$ cat config.mk
export PLATFORM = ihp-sg13g2
export DESIGN_NAME = memory_arbiter
export DESIGN_NICKNAME = d
export VERILOG_FILES = /design/src/rtl/memory_arbiter.sv
export SDC_FILE = /design/constraint.sdc
export NUM_CORES = 1
export LEC_CHECK = 0
export ABC_AREA = 1
export BUFFER_PORTS_ARGS = -buffer_cell sg13g2_buf_2
export CAP_MARGIN = 0
export CORE_MARGIN = 30
export CORE_UTILIZATION = 35
export CTS_CLUSTER_SIZE = 4
export DETAILED_ROUTE_END_ITERATION = 16
export PLACE_DENSITY = 0.56
export RECOVER_POWER = 100
export SLEW_MARGIN = 25
export SYNTH_ARGS = -nofsm -noshare
export SYNTH_HDL_FRONTEND = slang
export SYNTH_SLANG_ARGS = --single-unit
$ cat constraint.sdc
create_clock -name clk -period 3.59 [get_ports clk]
set_input_delay 0.5385 -clock clk [delete_from_list [all_inputs] [get_ports clk]]
set_output_delay 0.5385 -clock clk [all_outputs]
set_load 0.01 [all_outputs]
$ cat src/rtl/memory_arbiter.sv
// Two-port memory arbiter: a read-only fetch port and a load/store data port share one memory bus.
// Define FFR_ARB_ROUND_ROBIN_EN for round-robin ties; otherwise data has fixed priority over fetch.
module memory_arbiter #(
    parameter int ADDR_WIDTH = 32,
    parameter int DATA_WIDTH = 32,
    parameter int WAIT_LIMIT = 15
) (
    input  logic                  clk,
    input  logic                  reset,

    input  logic                  fetchReq,
    input  logic [ADDR_WIDTH-1:0] fetchAddr,
    output logic [DATA_WIDTH-1:0] fetchRdata,
    output logic                  fetchAck,

    input  logic                  dataReq,
    input  logic                  dataWe,
    input  logic [ADDR_WIDTH-1:0] dataAddr,
    input  logic [DATA_WIDTH-1:0] dataWdata,
    output logic [DATA_WIDTH-1:0] dataRdata,
    output logic                  dataAck,

    output logic                  memReq,
    output logic                  memWe,
    output logic [ADDR_WIDTH-1:0] memAddr,
    output logic [DATA_WIDTH-1:0] memWdata,
    input  logic [DATA_WIDTH-1:0] memRdata,
    input  logic                  memReady,

    output logic                  timeoutErr,
    output logic [1:0]            arbState
);

    typedef enum logic [1:0] {
        IDLE   = 2'd0,
        FETCH  = 2'd1,
        DATA   = 2'd2,
        UNUSED = 2'd3
    } state_e;

    localparam int WAIT_W = (WAIT_LIMIT > 0) ? $clog2(WAIT_LIMIT + 1) : 1;
    localparam logic [WAIT_W-1:0] WAIT_MAX = WAIT_LIMIT[WAIT_W-1:0];

    state_e                  state_q, state_d;
    logic [ADDR_WIDTH-1:0]   addr_q, addr_d;
    logic                    we_q, we_d;
    logic [DATA_WIDTH-1:0]   wdata_q, wdata_d;
    logic [WAIT_W-1:0]       wait_q, wait_d;
    logic                    fetch_ack_q, fetch_ack_d;
    logic                    data_ack_q, data_ack_d;
    logic                    timeout_q, timeout_d;
    logic [DATA_WIDTH-1:0]   fetch_rdata_q, fetch_rdata_d;
    logic [DATA_WIDTH-1:0]   data_rdata_q, data_rdata_d;

    logic fetch_ok;
    logic data_ok;
    logic grant_fetch;
    logic grant_data;
    logic busy;
    logic done;
    logic abort;

    // A requester is still holding req during its own ack cycle; masking it
    // there prevents the same access from being replayed.
    assign fetch_ok = fetchReq & ~fetch_ack_q;
    assign data_ok  = dataReq  & ~data_ack_q;

`ifdef FFR_ARB_ROUND_ROBIN_EN
    logic last_fetch_q, last_fetch_d;

    always_comb begin
        grant_fetch = 1'b0;
        grant_data  = 1'b0;
        if (state_q == IDLE) begin
            if (fetch_ok && data_ok) begin
                grant_fetch = ~last_fetch_q;
                grant_data  = last_fetch_q;
            end else begin
                grant_fetch = fetch_ok;
                grant_data  = data_ok;
            end
        end
    end

    always_comb begin
        last_fetch_d = last_fetch_q;
        if (grant_fetch) begin
            last_fetch_d = 1'b1;
        end else if (grant_data) begin
            last_fetch_d = 1'b0;
        end
    end

    // Reset value 0 means "data granted last", so the first tie goes to fetch.
    always_ff @(posedge clk or posedge reset) begin
        if (reset) begin
            last_fetch_q <= 1'b0;
        end else begin
            last_fetch_q <= last_fetch_d;
        end
    end
`else
    always_comb begin
        grant_fetch = 1'b0;
        grant_data  = 1'b0;
        if (state_q == IDLE) begin
            grant_data  = data_ok;
            grant_fetch = fetch_ok & ~data_ok;
        end
    end
`endif

    assign busy = (state_q == FETCH) || (state_q == DATA);
    assign done = busy && memReady;
    // The counter holds the number of ready-low cycles seen so far; the cycle in
    // which it equals the limit is the last chance for memReady to complete.
    assign abort = busy && !memReady && (WAIT_LIMIT != 0) && (wait_q == WAIT_MAX);

    always_comb begin
        state_d       = state_q;
        addr_d        = addr_q;
        we_d          = we_q;
        wdata_d       = wdata_q;
        wait_d        = wait_q;
        fetch_ack_d   = 1'b0;
        data_ack_d    = 1'b0;
        timeout_d     = 1'b0;
        fetch_rdata_d = fetch_rdata_q;
        data_rdata_d  = data_rdata_q;

        case (state_q)
            IDLE: begin
                wait_d = '0;
                if (grant_data) begin
                    state_d = DATA;
                    addr_d  = dataAddr;
                    we_d    = dataWe;
                    wdata_d = dataWdata;
                end else if (grant_fetch) begin
                    state_d = FETCH;
                    addr_d  = fetchAddr;
                    we_d    = 1'b0;
                end
            end
            FETCH, DATA: begin
                if (done || abort) begin
                    state_d     = IDLE;
                    wait_d      = '0;
                    fetch_ack_d = (state_q == FETCH);
                    data_ack_d  = (state_q == DATA);
                    timeout_d   = abort;
                    if (done && state_q == FETCH) begin
                        fetch_rdata_d = memRdata;
                    end
                    if (done && state_q == DATA) begin
                        data_rdata_d = memRdata;
                    end
                end else if (wait_q != '1) begin
                    wait_d = wait_q + 1'b1;
                end
            end
            default: begin
                state_d = IDLE;
            end
        endcase
    end

    always_ff @(posedge clk or posedge reset) begin
        if (reset) begin
            state_q       <= IDLE;
            addr_q        <= '0;
            we_q          <= 1'b0;
            wdata_q       <= '0;
            wait_q        <= '0;
            fetch_ack_q   <= 1'b0;
            data_ack_q    <= 1'b0;
            timeout_q     <= 1'b0;
            fetch_rdata_q <= '0;
            data_rdata_q  <= '0;
        end else begin
            state_q       <= state_d;
            addr_q        <= addr_d;
            we_q          <= we_d;
            wdata_q       <= wdata_d;
            wait_q        <= wait_d;
            fetch_ack_q   <= fetch_ack_d;
            data_ack_q    <= data_ack_d;
            timeout_q     <= timeout_d;
            fetch_rdata_q <= fetch_rdata_d;
            data_rdata_q  <= data_rdata_d;
        end
    end

    // memReq decodes the state register directly, so reset drops it at once.
    assign memReq     = busy;
    assign memWe      = busy && we_q;
    assign memAddr    = busy ? addr_q : '0;
    assign memWdata   = busy ? wdata_q : '0;
    assign fetchAck   = fetch_ack_q;
    assign dataAck    = data_ack_q;
    assign fetchRdata = fetch_rdata_q;
    assign dataRdata  = data_rdata_q;
    assign timeoutErr = timeout_q;
    assign arbState   = state_q;

endmodule

==> impl_metrics.json <==
{
  "crit_fanout": 8,
  "grt_pass1_vias": 5786,
  "p_sw_mw": 1.97,
  "power_frac_seq": 0.456,
  "netlist_area_um2": 11500,
  "metal2_usage": 0.171,
  "ctsResizeCount": 0,
  "dp_hpwl_mm": 25.5,
  "min_to": "fetchRdata[26]",
  "viasPerCell": 5.32,
  "reg2reg_depth": 8,
  "finalMaxSlewViolations": 0,
  "r2r_slack_ns": 1.78,
  "slew_headroom": 0.885,
  "wl_mm": 30.9,
  "drive_gt1_frac": 0.193,
  "finalNonFillerCells": 1010,
  "wire_per_inst_um": 30.6,
  "syn_area_per_cell_um2": 17.8,
  "crit_path_cell_trace": "xnor2_1, buf_1, buf_1, buf_1, nor2b_1, buf_1",
  "row_count": 47,
  "yosys-top-cells-area": "dfrbpq_1 59%, o21ai_1 7.6%, nand2_1 7.0%",
  "timing.fmax_mhz": 457,
  "p_int_mw": 5.27,
  "top_usage_layer": "Metal2",
  "p_per_area_nw_per_um2": 478,
  "root_buffer": "buf_8",
  "grt_max_degree": 17,
  "drv_fanout": 1,
  "hp-class": "flop to flop",
  "syn_inst": 650,
  "vias": 5378,
  "finalSetupViolCount": 0,
  "fin_tns_setup_ns": 0,
  "holdPathStages": 2,
  "fin_crit_ns": 2.19,
  "clk_path_buf_depth": 3,
  "die_w_um": 242,
  "swShare": 0.272,
  "finalClockSkew_ns": 0.0233,
  "clockPowerShare": 0.261,
  "synth_nets": 784,
  "ys_warn_count": 1,
  "tritoncts": "done",
  "metal4_usage": 0,
  "io_buffer_count": 268,
  "regToRegEndpoint": "wdata_q[22]",
  "cts.sinks": 138,
  "worst_slew_pin_slew_ns": 0.288,
  "grt_pass1_wl_mm": 44.0,
  "clk_pin_slew_ns": 0.02,
  "outcome": "finished, violations left",
  "ios": 269,
  "synthToLayoutAreaGrowth_pct": 31.4,
  "dieArea_um2": 58400,
  "cts_setup_buffers": 0,
  "p_leak_nw": 1140,
  "gp_congestion": 0.593,
  "cp-start-kind": "flop",
  "irDropWorstVdd_mv": 5.51,
  "firstDrtPassIters": 4,
  "ctsHtreeMaxLevel": 5,
  "cp-end-kind": "output port",
  "cp_top_family": "buffers and inverters",
  "ant_nets": 0,
  "track_usage": 0.0691,
  "cp_slowest_cell": "dfrbpq_1",
  "synth_top_area_frac": 0.586,
  "synth_seq_cells": 138,
  "num_tap_cells": 0,
  "violations": "max-fanout violations",
  "hold_buffers": 0,
  "fin_hold_ws_ns": 0.283,
  "num_antenna_cells": 0,
  "slowest_delay_ns": 0.24,
  "synth.distinct_cells": 23,
  "rsz0062_at_grt": "no",
  "critPathArrivalTime_ns": 1.65,
  "nets": 1136,
  "core_um2": 32100,
  "cpMostUsedCell": "buf_1",
  "maxCapViolations": 0,
  "final-hold-violation-count": 0,
  "fin_crit_sh": 0.609,
  "insertion_delay_ns": 0.38,
  "hp-start": "fetchRdata[26]",
  "initial_core_util": 0.359,
  "die_y_um": 242,
  "place_inst": 951,
  "cts-buffers-inserted": 49,
  "ys_seq_area_frac": 0.586,
  "worstReg2RegStart": "arbState[0]",
  "antenna_found_initial": 0,
  "grt-ovfl-total": 0,
  "gr-usage-metal3": 0.112,
  "drc_errors": 0,
  "path_class": "flop to output port",
  "drt_iter0_markers": 236,
  "crit_buf_inv": 4,
  "required_ns": 3.05,
  "yosysTopAreaCell": "dfrbpq_1",
  "p_comb_frac": 0.284
}
[registers in the layout, indices dropped and copies added, names as in the netlist, 2 cells and up]
| register | flops |
|---|---|
| fetchRdata | 32 |
| arbState | 2 |
| wait_q | 4 |
| wdata_q | 32 |
| dataRdata | 32 |
| addr_q | 32 |
[how the worst max path moves through the flow]
| stage | from | to | slack [ns] | cells past startpoint |
|---|---|---|---|---|
| floorplan | reset | addr_q[0] | 0.49 | 1 |
| global placement | dataReq | wdata_q[24] | 1.55 | 9 |
| detailed placement | dataReq | wdata_q[22] | 1.47 | 9 |
| CTS | arbState[0] | memWdata[11] | 1.30 | 6 |
| global route | arbState[0] | memWdata[11] | 1.15 | 6 |
| finish | arbState[0] | memWdata[11] | 1.40 | 6 |
[routing by layer]
metal / part of all wire / wire length (um)
Metal2: 0.54 / 16600
Metal3: 0.45 / 13900
Metal5: 0 / 0
Metal4: 0.012 / 378
[cell type report]
| class | instances | area [um2] |
|---|---|---|
| clock inverter | 10 | 54.4 |
| clock buffer | 49 | 1500 |
| multi-input combinational | 426 | 3860 |
| inverter | 46 | 263 |
| fill | 2021 | 17000 |
| sequential | 138 | 6760 |
| timing repair buffer | 341 | 2720 |
[worst min-delay path, delay by kind of cell, from the launching register on]
| family | cells | cell delay [ns] |
|---|---|---|
| simple gates | 1 | 0.04 |
| flops | 1 | 0.17 |
| compound gates | 1 | 0.04 |
[cells in the final DEF, fill, tap and decap left out]
master	n
nand2b_1	32
buf_1	208
mux2_1	30
nand2_1	131
nand2_2	12
buf_2	133
inv_8	1
xnor2_1	2
a21oi_1	6
o21ai_1	97
and2_1	1
nor3_1	2
inv_1	55
nand3_1	2
dfrbpq_1	138
nor2_1	40
buf_16	16
nand4_1	1
nor2b_1	70
buf_8	33
[logic make-up after synthesis]
| kind of cell | after synthesis | synth area share |
|---|---|---|
| xor gates and xnor gates | 2 | 0.00252 |
| muxes | 30 | 0.0472 |
| DFF | 138 | 0.586 |
| AOI/OAI and AO/OA | 103 | 0.0810 |
| and+or+nand+nor | 291 | 0.211 |
| buffers and inverters | 86 | 0.0730 |
[cells in the mapped netlist (all sizes together)]
master	count
a21oi	6
and2	1
buf	40
dfrbpq	138
inv	46
mux2	30
nand2	143
nand2b	32
nand3	2
nand4	1
nor2	40
nor2b	70
nor3	2
o21ai	97
xnor2	2
[power groups by stage]
stage | Combinational [mW] | Clock, mW | Sequential [mW]
2_1_floorplan | 1.39 | 0 | 3.35
3_3_place_gp | 2.29 | 0 | 3.33
3_5_place_dp | 2.31 | 0 | 3.33
4_1_cts | 2.31 | 1.92 | 3.32
5_1_grt | 2.32 | 2.00 | 3.36
6_report | 2.06 | 1.89 | 3.30
[metrics by stage]
stage          cell area, um2  total power, mW  utilization  setup slack [ns]
2_1_floorplan           11500             4.74            -             0.488
3_3_place_gp            13900             5.62        0.433              1.55
3_5_place_dp            13900             5.63        0.433              1.47
4_1_cts                 15500             7.55        0.482              1.30
5_1_grt                 15200             7.69        0.472              1.15
6_report                15200             7.25        0.472              1.40
Power figures use the tool's default switching activity.
